==> config.mk <==
export PLATFORM = ihp-sg13g2
export DESIGN_NAME = uart_cfg_tuner
export DESIGN_NICKNAME = d
export VERILOG_FILES = /design/src/rtl/uart_tuner_pkg.sv /design/src/rtl/uart_baud_div.sv /design/src/rtl/uart_cfg_tuner.sv
export SDC_FILE = /design/constraint.sdc
export NUM_CORES = 1
export LEC_CHECK = 0
export BUFFER_PORTS_ARGS = -buffer_cell sg13g2_buf_4
export CELL_PAD_IN_SITES_DETAIL_PLACEMENT = 1
export CELL_PAD_IN_SITES_GLOBAL_PLACEMENT = 2
export CORE_MARGIN = 20
export CORE_UTILIZATION = 40
export DETAILED_ROUTE_END_ITERATION = 8
export PLACE_DENSITY = 0.83
export SYNTH_ARGS = -nofsm -noshare
export SYNTH_HDL_FRONTEND = slang
export SYNTH_HIERARCHICAL = 1
export SYNTH_SLANG_ARGS = --single-unit
==> constraint.sdc <==
create_clock -name clk -period 2.5 [get_ports clk]
set_input_delay 0.125 -clock clk [delete_from_list [all_inputs] [get_ports clk]]
set_output_delay 0.125 -clock clk [all_outputs]
set_load 0.1 [all_outputs]
==> src/rtl/uart_tuner_pkg.sv <==
// uart_tuner_pkg
//   Shared types and helpers for the UART configuration tuner.
//   - baud_rate / stop_bit_length / data_length code enums
//   - tuner_output_bus_t : committed configuration seen by the TX/RX cores
//   - tuner_state_t      : configuration FSM states
//   - baud_hz()          : baud code -> baud rate in Hz
//   - map_sbl()          : stop-bit code -> enum (reserved 2'b11 folds to ONE)
//   - default_cfg()      : power-on configuration (9600 baud, 8N1)
package uart_tuner_pkg;

  // Width of the pulse_width field carried on the output bus. Instances of
  // uart_cfg_tuner must use the same PW_W.
  localparam int TUNER_PW_W = 19;
  // Wide enough for the fastest supported baud rate (921600).
  localparam int BAUD_W = 20;
  localparam logic [3:0] BR_MAX = 4'd12;

  typedef enum logic [3:0] {
    R_300    = 4'd0,
    R_600    = 4'd1,
    R_1200   = 4'd2,
    R_2400   = 4'd3,
    R_4800   = 4'd4,
    R_9600   = 4'd5,
    R_19200  = 4'd6,
    R_38400  = 4'd7,
    R_57600  = 4'd8,
    R_115200 = 4'd9,
    R_230400 = 4'd10,
    R_460800 = 4'd11,
    R_921600 = 4'd12
  } baud_rate;

  typedef enum logic [1:0] {
    STOP_ONE      = 2'b00,
    STOP_ONE_HALF = 2'b01,
    STOP_TWO      = 2'b10
  } stop_bit_length;

  typedef enum logic [1:0] {
    DATA_5 = 2'b00,
    DATA_6 = 2'b01,
    DATA_7 = 2'b10,
    DATA_8 = 2'b11
  } data_length;

  typedef struct packed {
    logic [TUNER_PW_W-1:0] pulse_width;
    stop_bit_length        sbl;
    data_length            data_len;
    logic                  parity_on;
    logic                  seniority_h;
    logic                  parity_set;
  } tuner_output_bus_t;

  typedef enum logic [2:0] {
    S_IDLE      = 3'd0,
    S_CALC      = 3'd1,
    S_WAIT_IDLE = 3'd2,
    S_APPLY     = 3'd3,
    S_ERR       = 3'd4
  } tuner_state_t;

  // Out-of-range codes return 9600 so the divider never sees a zero
  // denominator; such codes are rejected before the divider is started.
  function automatic int baud_hz(input logic [3:0] code);
    int hz;
    case (code)
      4'd0:    hz = 300;
      4'd1:    hz = 600;
      4'd2:    hz = 1200;
      4'd3:    hz = 2400;
      4'd4:    hz = 4800;
      4'd5:    hz = 9600;
      4'd6:    hz = 19200;
      4'd7:    hz = 38400;
      4'd8:    hz = 57600;
      4'd9:    hz = 115200;
      4'd10:   hz = 230400;
      4'd11:   hz = 460800;
      4'd12:   hz = 921600;
      default: hz = 9600;
    endcase
    return hz;
  endfunction

  function automatic stop_bit_length map_sbl(input logic [1:0] code);
    return (code == 2'b11) ? STOP_ONE : stop_bit_length'(code);
  endfunction

  function automatic tuner_output_bus_t default_cfg(input longint clk_freq);
    tuner_output_bus_t c;
    c.pulse_width = TUNER_PW_W'((clk_freq + 64'd4800) / 64'd9600);
    c.sbl         = STOP_ONE;
    c.data_len    = DATA_8;
    c.parity_on   = 1'b0;
    c.seniority_h = 1'b0;
    c.parity_set  = 1'b0;
    return c;
  endfunction

endpackage

==> src/rtl/uart_baud_div.sv <==
// uart_baud_div
//   Restoring unsigned divider, one quotient bit per clock, NUM_W bits total.
//   The first quotient bit is produced on the start edge itself, so the
//   quotient and overflow flag are valid in the cycle done first reads high,
//   NUM_W cycles after the start cycle. Result is held until the next start.
// Ports:
//   clk, rst_n  : clock, asynchronous active-low reset
//   start       : load num/den and begin a division (single-cycle strobe)
//   num, den    : dividend / divisor, sampled only while start is high
//   done        : result valid (level, cleared by the next start)
//   quotient    : low PW_W bits of the quotient
//   overflow    : quotient is zero or does not fit in PW_W bits
module uart_baud_div #(
  parameter int NUM_W = 26,
  parameter int DEN_W = 20,
  parameter int PW_W  = 19
) (
  input  logic             clk,
  input  logic             rst_n,
  input  logic             start,
  input  logic [NUM_W-1:0] num,
  input  logic [DEN_W-1:0] den,
  output logic             done,
  output logic [PW_W-1:0]  quotient,
  output logic             overflow
);

  localparam int CNT_W = $clog2(NUM_W + 1);

  logic [DEN_W-1:0] rem_reg, rem_next;
  logic [NUM_W-1:0] q_reg, q_next;
  logic [DEN_W-1:0] den_reg;
  logic [CNT_W-1:0] cnt_reg;
  logic             running_reg;
  logic             done_reg;

  // Dividend bits shift out of the top of q_reg while quotient bits shift in
  // at the bottom; after NUM_W steps q_reg holds the full quotient.
  logic [DEN_W-1:0] src_rem;
  logic [NUM_W-1:0] src_q;
  logic [DEN_W-1:0] src_den;
  logic [DEN_W:0]   rem_sh;
  logic             q_bit;

  always_comb begin
    src_rem = start ? '0 : rem_reg;
    src_q   = start ? num : q_reg;
    src_den = start ? den : den_reg;
    rem_sh  = {src_rem, src_q[NUM_W-1]};
    q_bit   = 1'b0;
    rem_next = rem_sh[DEN_W-1:0];
    if (rem_sh >= {1'b0, src_den}) begin
      q_bit = 1'b1;
      // Result is below src_den, so the dropped top bit is always zero.
      rem_next = rem_sh[DEN_W-1:0] - src_den;
    end
    q_next = {src_q[NUM_W-2:0], q_bit};
  end

  always_ff @(posedge clk or negedge rst_n) begin
    if (!rst_n) begin
      rem_reg     <= '0;
      q_reg       <= '0;
      den_reg     <= '0;
      cnt_reg     <= '0;
      running_reg <= 1'b0;
      done_reg    <= 1'b0;
    end else if (start) begin
      den_reg     <= den;
      rem_reg     <= rem_next;
      q_reg       <= q_next;
      cnt_reg     <= CNT_W'(NUM_W - 1);
      running_reg <= 1'b1;
      done_reg    <= 1'b0;
    end else if (running_reg) begin
      rem_reg <= rem_next;
      q_reg   <= q_next;
      cnt_reg <= cnt_reg - CNT_W'(1);
      if (cnt_reg == CNT_W'(1)) begin
        running_reg <= 1'b0;
        done_reg    <= 1'b1;
      end
    end
  end

  assign done = done_reg;

  if (NUM_W > PW_W) begin : g_wide
    assign quotient = q_reg[PW_W-1:0];
    assign overflow = (q_reg == '0) || (|q_reg[NUM_W-1:PW_W]);
  end else begin : g_narrow
    assign quotient = PW_W'(q_reg);
    assign overflow = (q_reg == '0);
  end

endmodule

==> src/rtl/uart_cfg_tuner.sv <==
// uart_cfg_tuner
//   Configuration store for the UART cores. Accepts a request over a
//   valid/ready handshake, converts the baud code to a rounded pulse width
//   with an iterative divider (or takes custom_div directly), and commits
//   the whole configuration atomically once the link is idle.
// Ports:
//   clk, rst_n         : clock, asynchronous active-low reset
//   cfg_valid/ready    : request handshake (ready only in IDLE)
//   br, custom_en,
//   custom_div, sbl,
//   data_len, parity_on,
//   seniority_h,
//   parity_set         : requested configuration fields
//   link_idle          : TX and RX both idle; gates the commit
//   cfg_o              : committed configuration (registered)
//   cfg_applied        : one-cycle pulse when cfg_o takes a new value
//   cfg_err            : one-cycle pulse when a request is rejected
//   busy               : FSM is not in IDLE
module uart_cfg_tuner
  import uart_tuner_pkg::*;
#(
  parameter int CLK_FREQ = 50_000_000,
  parameter int PW_W     = TUNER_PW_W,
  parameter int NUM_W    = $clog2(CLK_FREQ + 460_800 + 1)
) (
  input  logic              clk,
  input  logic              rst_n,
  input  logic              cfg_valid,
  output logic              cfg_ready,
  input  logic [3:0]        br,
  input  logic              custom_en,
  input  logic [PW_W-1:0]   custom_div,
  input  logic [1:0]        sbl,
  input  logic [1:0]        data_len,
  input  logic              parity_on,
  input  logic              seniority_h,
  input  logic              parity_set,
  input  logic              link_idle,
  output tuner_output_bus_t cfg_o,
  output logic              cfg_applied,
  output logic              cfg_err,
  output logic              busy
);

  localparam tuner_output_bus_t RESET_CFG = default_cfg(CLK_FREQ);

  tuner_state_t      state_reg, state_next;
  tuner_output_bus_t shadow_reg;

  logic              div_start;
  logic [NUM_W-1:0]  div_num;
  logic [BAUD_W-1:0] div_den;
  logic              div_done;
  logic [PW_W-1:0]   div_q;
  logic              div_ovf;

  always_comb begin
    state_next = state_reg;
    case (state_reg)
      S_IDLE: begin
        if (cfg_valid) begin
          // Custom mode takes precedence over the baud code.
          if (custom_en)
            state_next = (custom_div != '0) ? S_WAIT_IDLE : S_ERR;
          else if (br > BR_MAX)
            state_next = S_ERR;
          else
            state_next = S_CALC;
        end
      end
      S_CALC:      if (div_done) state_next = div_ovf ? S_ERR : S_WAIT_IDLE;
      S_WAIT_IDLE: if (link_idle) state_next = S_APPLY;
      S_APPLY:     state_next = S_IDLE;
      S_ERR:       state_next = S_IDLE;
      default:     state_next = S_IDLE;
    endcase
  end

  // Adding baud/2 to the dividend turns the floor division into
  // round-to-nearest.
  always_comb begin
    div_start = (state_reg == S_IDLE) && cfg_valid && !custom_en && (br <= BR_MAX);
    div_num   = NUM_W'(CLK_FREQ + baud_hz(br) / 2);
    div_den   = BAUD_W'(baud_hz(br));
  end

  uart_baud_div #(
    .NUM_W(NUM_W),
    .DEN_W(BAUD_W),
    .PW_W (PW_W)
  ) u_div (
    .clk     (clk),
    .rst_n   (rst_n),
    .start   (div_start),
    .num     (div_num),
    .den     (div_den),
    .done    (div_done),
    .quotient(div_q),
    .overflow(div_ovf)
  );

  always_ff @(posedge clk or negedge rst_n) begin
    if (!rst_n) begin
      state_reg   <= S_IDLE;
      shadow_reg  <= RESET_CFG;
      cfg_o       <= RESET_CFG;
      cfg_ready   <= 1'b1;
      busy        <= 1'b0;
      cfg_applied <= 1'b0;
      cfg_err     <= 1'b0;
    end else begin
      state_reg   <= state_next;
      cfg_ready   <= (state_next == S_IDLE);
      busy        <= (state_next != S_IDLE);
      cfg_applied <= (state_reg == S_APPLY);
      cfg_err     <= (state_reg == S_ERR);

      if (state_reg == S_IDLE && cfg_valid) begin
        // pulse_width is overwritten by the divider result on the baud path.
        shadow_reg.pulse_width <= custom_div;
        shadow_reg.sbl         <= map_sbl(sbl);
        shadow_reg.data_len    <= data_length'(data_len);
        shadow_reg.parity_on   <= parity_on;
        shadow_reg.seniority_h <= seniority_h;
        shadow_reg.parity_set  <= parity_set;
      end

      if (state_reg == S_CALC && div_done && !div_ovf)
        shadow_reg.pulse_width <= div_q;

      if (state_reg == S_APPLY)
        cfg_o <= shadow_reg;
    end
  end

endmodule

==> run_results.csv, run 1 <==
group,metric,value,unit
clocking,numCtsBuffers,49,
power,p_total,12.5,mW
clocking,clock_sinks,132,
timing,drv_fanout,1,
layout,seqCellArea,0.00647,mm^2
die,start_util,0.415,
logic_synthesis,synth_cell_type_count,36,
clocking,cts_root_buf,"buf_8",
global_routing,grt_max_degree,17,
layout,final_cell_count_no_fill,1137,
detailed_routing,viasPerCell,6.43,
detailed_routing,wl,33400,um
detailed_routing,vias,7314,
die,taps,0,
die,ios,65,
timing,setup_violations,0,
detailed_routing,dr.pass1.iters,4,
power,seqPwrFrac,0.388,
worst_setup_path,cp_data_arrival_time,2.61,ns
power,pwr-share-clk,0.218,
timing,drv_slew,0,
place,io_buffers,64,
timing,max_freq,423,MHz
timing,relSlewSlack,0.832,
global_routing,antenna_found_initial,0,
worst_setup_path,required,2.75,ns
power,p_leak,1050,nW
clocking,cts_max_path_buffers,3,
worst_setup_path,path_class,"reg2reg",
global_routing,grt_pass1_vias,7706,
die,rows,48,
layout,antenna_cells,0,
logic_synthesis,yosys_warnings,4,
logic_synthesis,seq_area_frac_synth,0.459,
logic_synthesis,yosysMostFrequentCell,"o21ai_1",
layout,syn_to_final_growth,23.4,%
clocking,clk_latency,0.37,ns
timing,post-route-period-util,0.946,
timing,finalClockSkew,0.00873,ns
global_routing,grt.total_usage,0.0863,
logic_synthesis,netlist.area_leader.share,0.459,
layout,drive_above_1_share,0.120,
timing,fin_crit,2.37,ns
worst_setup_path,cpPeakStageDelay,0.19,ns
detailed_routing,wl_per_cell,29.4,um
power,p_sw,4.28,mW
worst_setup_path,crit_top_cell,"buf_2",
logic_synthesis,syn_area_per_cell,15.1,um^2
worst_setup_path,critPathMaxFanout,8,
worst_hold_path,hold_class,"in2reg",
global_routing,overflow,0,
die,dieArea,0.0518,mm^2
power,comb_power_share,0.394,
logic_synthesis,synth_commonest_cells,"o21ai_1, dfrbpq_1, nand2_1",
logic_synthesis,ys_ff_latch,132,
die,coreArea,0.0340,mm^2
worst_setup_path,cp_top_family,"buffers and inverters",
run_status,status,"complete, but fails checks",
clocking,cts_tree,"done",
logic_synthesis,syn-instance-count,934,
power,ir_drop,16.3,mV
job,cap_violations,0,
worst_setup_path,crit_path_start_kind,"flop",
run_status,violations,"fanout limit",
place,gp_congestion,0.473,
timing,fin_setup_tns,0,ns
place,hpwl,25100,um
clocking,htreeDepth,5,
layout,n_fill_cell,2323,
worst_setup_path,critical_path_buf_inv_count,5,
logic_synthesis,synth_area,0.0141,mm^2
layout,multi_input_area,0.00663,mm^2
clocking,cts.reportedPaths.clkPinSlew,0.03,ns
layout,nets,1170,
global_routing,grt_pass1_wl,52400,um
detailed_routing,drcViolationCount,0,
power,p_int,8.17,mW
worst_setup_path,crit_chain,"nor2_1 > nand3_1 > nor3_2 > buf_2 > buf_2 > mux2_1 > a221oi_1 > o21ai_1 > buf_2 > buf_1 > a221oi_1 > buf_2 > a21oi_1 > o21ai_1 > xor2_1 > o21ai_1",
worst_setup_path,slowest_stage,"nand3_1",
detailed_routing,ant_nets,0,
place,placed_cells,1050,
logic_synthesis,ys.flop_type,"dfrbpq_1",
logic_synthesis,synth_top_cell_by_area,"dfrbpq_1",
worst_setup_path,endpoint_kind,"flop",
die,die_w,228,um
die,die_h,228,um
logic_synthesis,synthTopCellsByArea,"dfrbpq_1, o21ai_1, nand2_1",
timing,hold_violations,0,
timing,tightest_slew,0.422,ns
detailed_routing,drt_iter0_markers,313,
power,p_sw_frac,0.344,
power,p_per_area,716,mW/mm^2
[layout make-up]
type / count / share of cell area
flip-flops and latches: 132 / 0.372
clock buffers: 49 / 0.0865
multi-input cells: 665 / 0.381
tie cells: 7 / 0.00292
clock inverters: 4 / 0.00125
repair buffers: 224 / 0.138
inverters: 56 / 0.0178
[layer usage]
layer | routed length (um) | track usage | up-vias | part of all wire
Metal1 | - | - | 3714 | -
Metal2 | 17900 | 0.215 | 3484 | 0.54
Metal3 | 14900 | 0.138 | 116 | 0.45
Metal4 | 544 | 0.000850 | 0 | 0.016
Metal5 | 0 | 0 | - | 0
[per-stage QoR]
| stage | hold slack (ns) | utilization | area, um^2 | setup WS [ns] |
|---|---|---|---|---|
| 3_3_place_gp | 0.271 | 0.451 | 15300 | 0.0356 |
| 6_report | 0.0261 | 0.512 | 17400 | 0.134 |
| 5_1_grt | 0.00235 | 0.512 | 17400 | -0.0112 |
| 3_5_place_dp | 0.277 | 0.451 | 15300 | -0.0248 |
| 4_1_cts | 0.00473 | 0.510 | 17300 | 0.0317 |
| 2_1_floorplan | 0.206 | - | 14100 | 0.242 |
[tightest hold or removal path, cell delays in order]
cell,delay (ns)
buf_4,0.07
a22oi_1,0.09
o21ai_1,0.06
[kinds of logic after synthesis]
family                 synth area share
XOR/XNOR                         0.0402
AO/OA/AOI/OAI                     0.185
other                           0.00103
multiplexers                     0.0386
flip-flops                        0.459
buffers and inverters            0.0707
AND/OR/NAND/NOR                   0.205
[power groups by stage]
stage	logic (mW)	registers [mW]	clock network, mW
after floorplan	3.27	5.08	0
after global placement	4.65	4.84	0
after detailed placement	4.73	4.85	0
after CTS	4.81	4.84	2.72
after global routing	5.37	4.92	2.82
final	4.91	4.84	2.71
[worst paths after layout]
check,from,end,slack [ns],cells after the start
hold reg to reg,shadow_reg[6],shadow_reg[6],0.28,2
min in group asynchronous,rst_n,u_div/den_reg[8],0.15,2
setup / recovery,state_reg[0],u_div/rem_reg[8],0.13,16
hold / removal,custom_div[13],shadow_reg[20],0.03,3
max in group asynchronous,rst_n,shadow_reg[1],1.72,4
setup reg to reg,state_reg[0],u_div/rem_reg[8],0.13,16
[cells in the final DEF (no fill, tap or decap), types with 2 or more instances in the layout]
cell,netlist,layout
o21ai_1,137,137
dfrbpq_1,132,132
buf_1,62,118
nand2_1,105,105
buf_4,7,65
a21oi_1,63,61
inv_1,55,59
and2_1,42,42
nor2_1,38,38
a22oi_1,36,36
buf_8,3,35
nand2b_1,30,30
mux2_1,30,30
dlygate4sd3_1,0,28
nor2b_1,22,22
xnor2_1,21,21
nor3_1,19,18
xor2_1,18,18
nor4_1,18,18
a21o_1,17,17
nand3_1,17,17
buf_16,0,16
a221oi_1,11,11
buf_2,7,11
nand4_1,9,9
or3_1,8,8
or2_1,7,7
tielo,1,5
or4_1,5,5
nand3b_1,4,4
a21oi_2,2,4
and3_1,2,2
tiehi,1,2
[repair_timing]
item                                    CTS  global route
cloned                                    0             0
pin swaps                                 0             4
endpoints found under the setup margin   12            21
endpoints found under the hold margin    28             0
hold buffers                             28             0
setup buffers                             0             6
resized for setup                         1             4
No activity file was read; power rests on OpenSTA's default activity.
==> run 2, diff against run 1 <==
--- a/config.mk
+++ b/config.mk
@@ -8,10 +8,10 @@
 export BUFFER_PORTS_ARGS = -buffer_cell sg13g2_buf_4
 export CELL_PAD_IN_SITES_DETAIL_PLACEMENT = 1
 export CELL_PAD_IN_SITES_GLOBAL_PLACEMENT = 2
-export CORE_MARGIN = 20
-export CORE_UTILIZATION = 40
+export CORE_MARGIN = 25
+export CORE_UTILIZATION = 43
 export DETAILED_ROUTE_END_ITERATION = 8
-export PLACE_DENSITY = 0.83
+export PLACE_DENSITY = 0.95
 export SYNTH_ARGS = -nofsm -noshare
 export SYNTH_HDL_FRONTEND = slang
 export SYNTH_HIERARCHICAL = 1
==> constraint.sdc (replaced) <==
create_clock -name clk -period 2.8 [get_ports clk]
set_input_delay 0.14 -clock clk [delete_from_list [all_inputs] [get_ports clk]]
set_output_delay 0.14 -clock clk [all_outputs]
set_load 0.1 [all_outputs]
==> run 2 against run 1 <==
Net effect: the flow still finishes with violations (fanout limit); core utilization is 2.8 points higher; first-iteration DRC count grew 40%; fmax is 9.2% lower; routed wire length rose by 7.4%; via count is 1.9% higher; power shrank 9.9%; combinational power down 10%; final cell count fell by 1.3%; flip-flop and latch count stayed put; non-clock buffer count fell by 15; setup slack better by 0.059 ns; cell area is 0.49% lower; critical path type unchanged; largest cell class unchanged.
==> run_results.csv, run 2 (synthesis results as in run 1) <==
group,metric,value,unit
run_status,status,"complete, but fails checks",
run_status,violations,"fanout limit",
power,p_per_area,649,mW/mm^2
layout,final_util,0.539,
clocking,cts.reportedPaths.clkPinSlew,0.03,ns
layout,final_cell_mix,"o21ai_1, dfrbpq_1, buf_1",
timing,finalClockSkew,0.0146,ns
die,ios,65,
global_routing,grt_max_degree,17,
worst_setup_path,cp_data_arrival_time,2.85,ns
die,start_util,0.439,
worst_setup_path,critPathLaunch,"state_reg[1]",
worst_hold_path,hold_start,"br[2]",
layout,layout_commonest_cell,"o21ai_1",
worst_setup_path,required,3.04,ns
die,die_w,231,um
detailed_routing,wl,35900,um
layout,antenna_cells,0,
timing,fin_crit,2.61,ns
global_routing,grt_pass1_wl,55900,um
die,dieArea,0.0534,mm^2
global_routing,grt.total_usage,0.0890,
clocking,clock_sinks,132,
detailed_routing,viasPerCell,6.64,
timing,setup_violations,0,
timing,hold_violations,0,
die,die_h,231,um
timing,drv_fanout,1,
detailed_routing,ant_nets,0,
clocking,clk_latency,0.38,ns
worst_hold_path,min_to,"u_div/q_reg[8]",
worst_setup_path,r2r_slack,0.19,ns
layout,syn_to_final_growth,22.8,%
timing,max_freq,384,MHz
worst_hold_path,hold_class,"in2reg",
place,io_buffers,64,
worst_setup_path,rr_endpoint,"u_div/rem_reg[5]",
job,cap_violations,0,
power,p_leak,934,nW
detailed_routing,drt_iter0_markers,437,
worst_setup_path,critPathMaxFanout,8,
power,p_total,11.2,mW
detailed_routing,drcViolationCount,0,
timing,tightest_slew,0.413,ns
place,gp_congestion,0.495,
timing,relSlewSlack,0.835,
global_routing,antenna_found_initial,0,
power,ir_drop,6.61,mV
detailed_routing,wl_per_cell,32.0,um
layout,nets,1155,
place,placed_area,0.0152,mm^2
die,taps,0,
place,placed_cells,1032,
layout,final_cell_count_no_fill,1122,
worst_setup_path,cpPeakStageDelay,0.23,ns
worst_setup_path,path_class,"reg2reg",
layout,final_area,0.0173,mm^2
worst_setup_path,crit_chain,"nor2_1 > nand3_1 > nor3_2 > buf_8 > buf_8 > buf_1 > o21ai_1 > buf_2 > or2_1 > or3_1 > a21oi_1 > a221oi_1 > buf_1 > a21oi_2 > buf_4 > nand3_1 > o21ai_1",
clocking,cts_max_path_buffers,3,
worst_setup_path,endpoint_kind,"flop",
worst_hold_path,holdPathStages,4,
worst_setup_path,reg2reg_from,"state_reg[1]",
global_routing,overflow,0,
detailed_routing,vias,7451,
place,hpwl,25000,um
clocking,cts_tree,"done",
layout,drive_above_1_share,0.116,
clocking,numCtsBuffers,49,
die,rows,47,
global_routing,grt_pass1_vias,7770,
worst_setup_path,slowest_stage,"dfrbpq_1",
worst_setup_path,reg2reg_depth,17,
worst_setup_path,crit_path_start_kind,"flop",
timing,whs,0.0373,ns
timing,drv_slew,0,
detailed_routing,dr.pass1.iters,4,
clocking,cts_root_buf,"buf_8",
timing,post-route-period-util,0.931,
clocking,htreeDepth,5,
die,coreArea,0.0321,mm^2
==> run 2: layer usage <==
metal	wire length, um	share of wire	GRT usage	vias up
Metal1	-	-	-	3670
Metal2	19400	0.54	0.230	3598
Metal3	15300	0.43	0.136	179
Metal4	1100	0.031	0.000642	4
Metal5	46	0.0013	0	-
==> run 2: how the worst max path moves through the flow <==
stage | end | slack, ns | depth (start not counted)
after floorplan | u_div/rem_reg[6] | 0.54 | 17
after global placement | u_div/rem_reg[18] | 0.11 | 16
after detailed placement | u_div/rem_reg[18] | 0.02 | 14
after CTS | u_div/rem_reg[16] | 0.008 | 16
after global routing | u_div/rem_reg[19] | -0.07 | 17
final | u_div/rem_reg[5] | 0.19 | 17
==> run 2: what timing repair did <==
action | 4_1_cts | 5_1_grt
hold buffers | 29 | 1
setup buffers | 0 | 7
endpoints found under the setup margin | 1 | 21
resized for setup | 1 | 4
hold endpoints to repair | 28 | 1
pin swaps | 0 | 5
==> run 2: stage by stage <==
stage / worst slack [ns] / setup TNS, ns
after detailed placement: 0.0237 / 0
final: 0.193 / 0
after floorplan: 0.542 / 0
after global routing: -0.0739 / -0.426
after global placement: 0.106 / 0
after CTS: 0.00850 / 0
==> run 2: worst max-delay path: cells and delay by family, from the launching register on <==
family                 cells  cell delay (ns)
AOI/OAI and AO/OA          5             0.52
DFF                        1             0.23
buffers and inverters      6             0.81
and+or+nand+nor            6             0.91
==> run 2: final cells by class <==
| type | instances | area [um^2] |
|---|---|---|
| clock buffer | 49 | 1500 |
| clock inverter | 4 | 21.8 |
| fill | 2156 | 14800 |
| inverter | 56 | 310 |
| multi-input combinational | 665 | 6620 |
| sequential | 132 | 6470 |
| tie | 7 | 50.8 |
| timing repair buffer | 209 | 2320 |
==> run 2: power breakdown <==
part | total [mW] | switching, mW | internal, mW
combinational | 4.41 | 2.66 | 1.75
clock | 2.44 | 0.747 | 1.70
sequential | 4.37 | 0.536 | 3.83
total | 11.2 | 3.94 | 7.28
==> run 3, diff against run 2 <==
--- a/config.mk
+++ b/config.mk
@@ -5,13 +5,14 @@
 export SDC_FILE = /design/constraint.sdc
 export NUM_CORES = 1
 export LEC_CHECK = 0
+export ABC_AREA = 1
 export BUFFER_PORTS_ARGS = -buffer_cell sg13g2_buf_4
 export CELL_PAD_IN_SITES_DETAIL_PLACEMENT = 1
 export CELL_PAD_IN_SITES_GLOBAL_PLACEMENT = 2
 export CORE_MARGIN = 25
-export CORE_UTILIZATION = 43
+export CORE_UTILIZATION = 39
 export DETAILED_ROUTE_END_ITERATION = 8
-export PLACE_DENSITY = 0.95
+export PLACE_DENSITY = 0.93
 export SYNTH_ARGS = -nofsm -noshare
 export SYNTH_HDL_FRONTEND = slang
 export SYNTH_HIERARCHICAL = 1
==> constraint.sdc (replaced) <==
create_clock -name clk -period 2.82 [get_ports clk]
set_input_delay 0.141 -clock clk [delete_from_list [all_inputs] [get_ports clk]]
set_output_delay 0.141 -clock clk [all_outputs]
set_load 0.1 [all_outputs]
==> run 3 against run 2 <==
Net effect: the run still ends with fanout limit unresolved; count of clock-buffer cells in the layout unchanged; cell area down 8.2%; synthesized cell count down 8.9%; worst hold slack worse by 0.013 ns; die area down 0.30%; fmax down 0.24%; final cell count down 7.9%; non-clock buffer count down 28; register-to-register slack about the same; setup slack better by 0.014 ns; synthesized area down 9.6%; largest power group is now registers; highest routed layer is now Metal4.
==> run_results.csv, run 3 <==
group,metric,value,unit
detailed_routing,metal3_length,12300,um
die,rows,47,
place,gp_congestion,0.519,
detailed_routing,wl_metal4,569,um
global_routing,antenna_found_initial,0,
timing,drv_fanout,1,
detailed_routing,drt-metal2-wl,16300,um
layout,final_util,0.496,
logic_synthesis,synth_top_cell_by_area,"dfrbpq_1",
worst_setup_path,path_class,"reg2reg",
clocking,cts_root_buf,"buf_8",
timing,fin_setup_tns,0,ns
worst_setup_path,crit_path_start_kind,"flop",
power,ir_drop,5.97,mV
timing,setup_violations,0,
clocking,cts.reportedPaths.clkPinSlew,0.03,ns
detailed_routing,ant_nets,0,
worst_setup_path,cp_data_arrival_time,2.86,ns
timing,post-route-period-util,0.927,
layout,syn_to_final_growth,24.7,%
layout,layout_commonest_cell,"nand2_1",
worst_setup_path,critPathMaxFanout,8,
worst_setup_path,slowest_stage,"dfrbpq_2",
detailed_routing,wl_per_cell,28.2,um
die,taps,0,
logic_synthesis,yosys_warnings,4,
worst_setup_path,cpPeakStageDelay,0.20,ns
global_routing,grt_pass1_vias,6627,
die,dieArea,0.0532,mm^2
logic_synthesis,syn-instance-count,851,
timing,hold_violations,0,
detailed_routing,drt_iter0_markers,378,
layout,n_fill_cell,2174,
worst_setup_path,r2r_slack,0.21,ns
worst_setup_path,crit_top_cell,"nand2_2",
global_routing,grt_pass1_wl,44800,um
timing,drv_slew,0,
logic_synthesis,seq_area_frac_synth,0.508,
detailed_routing,vias,6209,
place,pre_cts_slack,-0.00837,ns
place,hpwl,20300,um
detailed_routing,wl,29100,um
logic_synthesis,ys_ff_latch,132,
layout,antenna_cells,0,
clocking,clk_latency,0.38,ns
die,die_w,231,um
worst_setup_path,endpoint_kind,"flop",
clocking,cts_max_path_buffers,3,
logic_synthesis,yosysMostFrequentCell,"nand2_1",
timing,relSlewSlack,0.861,
global_routing,grt.total_usage,0.0715,
logic_synthesis,syn_area_per_cell,15.0,um^2
place,io_buffers,64,
worst_hold_path,hold_start,"custom_div[18]",
global_routing,grt_max_degree,17,
logic_synthesis,ys.flop_type,"dfrbpq_1",
logic_synthesis,synth_area,0.0127,mm^2
worst_setup_path,reg2reg_from,"state_reg[0]",
clocking,cts_tree,"done",
die,start_util,0.398,
worst_hold_path,min_to,"shadow_reg[25]",
timing,finalClockSkew,0.0135,ns
timing,timing.final.ws_setup,0.206,ns
timing,fin_crit,2.61,ns
worst_setup_path,rr_endpoint,"u_div/rem_reg[2]",
die,coreArea,0.0320,mm^2
logic_synthesis,synthTopCellsByArea,"dfrbpq_1, nand2_1, nand3_1",
detailed_routing,viasPerCell,6.01,
timing,tightest_slew,0.349,ns
run_status,status,"complete, but fails checks",
power,p_per_area,652,mW/mm^2
logic_synthesis,synth_cell_type_count,36,
die,ios,65,
worst_setup_path,required,3.07,ns
clocking,clock_sinks,132,
logic_synthesis,netlist.area_leader.share,0.508,
die,die_h,231,um
job,cap_violations,0,
clocking,numCtsBuffers,49,
layout,nets,1066,
worst_hold_path,hold_class,"in2reg",
worst_hold_path,holdPathStages,3,
layout,drive_above_1_share,0.167,
logic_synthesis,synth_commonest_cells,"nand2_1, dfrbpq_1, inv_1",
power,p_total,10.4,mW
global_routing,overflow,0,
layout,final_cell_mix,"nand2_1, dfrbpq_1, inv_1",
run_status,violations,"fanout limit",
worst_setup_path,reg2reg_depth,35,
detailed_routing,dr.pass1.iters,4,
clocking,htreeDepth,5,
power,p_leak,1020,nW
detailed_routing,drcViolationCount,0,
timing,max_freq,383,MHz
run 3: metal layers:
layer,GRT usage,vias to the layer above,part of all wire
Metal5,0,-,0
Metal4,0.00153,0,0.020
Metal3,0.109,85,0.42
Metal2,0.184,2914,0.56
Metal1,-,3210,-
run 3: critical path: cells and delay by family, from the launching register on:
kind            cells  cell delay [ns]
simple gates       30             1.89
buf+inv             4             0.32
compound gates      1             0.08
flops               1             0.20
run 3: kinds of logic after synthesis:
kind of cell / count (synthesis) / share of synthesized area
other cells: 2 / 0.00114
mux: 24 / 0.0342
compound gates: 119 / 0.0915
simple gates: 419 / 0.268
buf+inv: 138 / 0.0778
flops: 132 / 0.508
xor+xnor: 17 / 0.0194
run 3: layout make-up:
cell class,count,area [um^2],share of cell area
Clock inverter,4,21.8,0.00137
Clock buffer,49,1500,0.0948
Tie cell,4,29.0,0.00183
Inverter,84,490,0.0309
Timing Repair Buffer,181,2090,0.132
Sequential cell,132,6470,0.408
Multi-Input combinational cell,579,5270,0.332
run 3: how the worst max path moves through the flow:
| stage | cells past startpoint | slack [ns] | endpoint | from |
|---|---|---|---|---|
| after global routing | 35 | -0.03 | u_div/rem_reg[2] | state_reg[0] |
| after detailed placement | 32 | -0.008 | u_div/rem_reg[1] | br[0] |
| after global placement | 31 | 0.06 | u_div/rem_reg[9] | br[0] |
| after CTS | 35 | 0.06 | u_div/rem_reg[2] | state_reg[0] |
| after floorplan | 35 | 0.43 | u_div/rem_reg[17] | state_reg[2] |
| final | 35 | 0.21 | u_div/rem_reg[2] | state_reg[0] |
run 3: what timing repair did:
item,CTS,global route
hold buffers,27,0
setup buffers,0,14
endpoints found under the hold margin,27,0
setup endpoints to repair,0,21
resized for setup,0,11
run 3: power breakdown:
group	switching [mW]	total (mW)	internal [mW]
Combinational	2.39	3.80	1.41
Clock	0.738	2.42	1.68
Sequential	0.329	4.13	3.80
run 3: through the flow:
stage	hold slack [ns]	cell area, um^2	instances
after floorplan	0.222	12700	853
after global placement	0.280	13800	939
after detailed placement	0.283	13800	939
after CTS	0.0138	15700	1019
after global routing	0.0348	15900	1033
final	0.0243	15900	1033
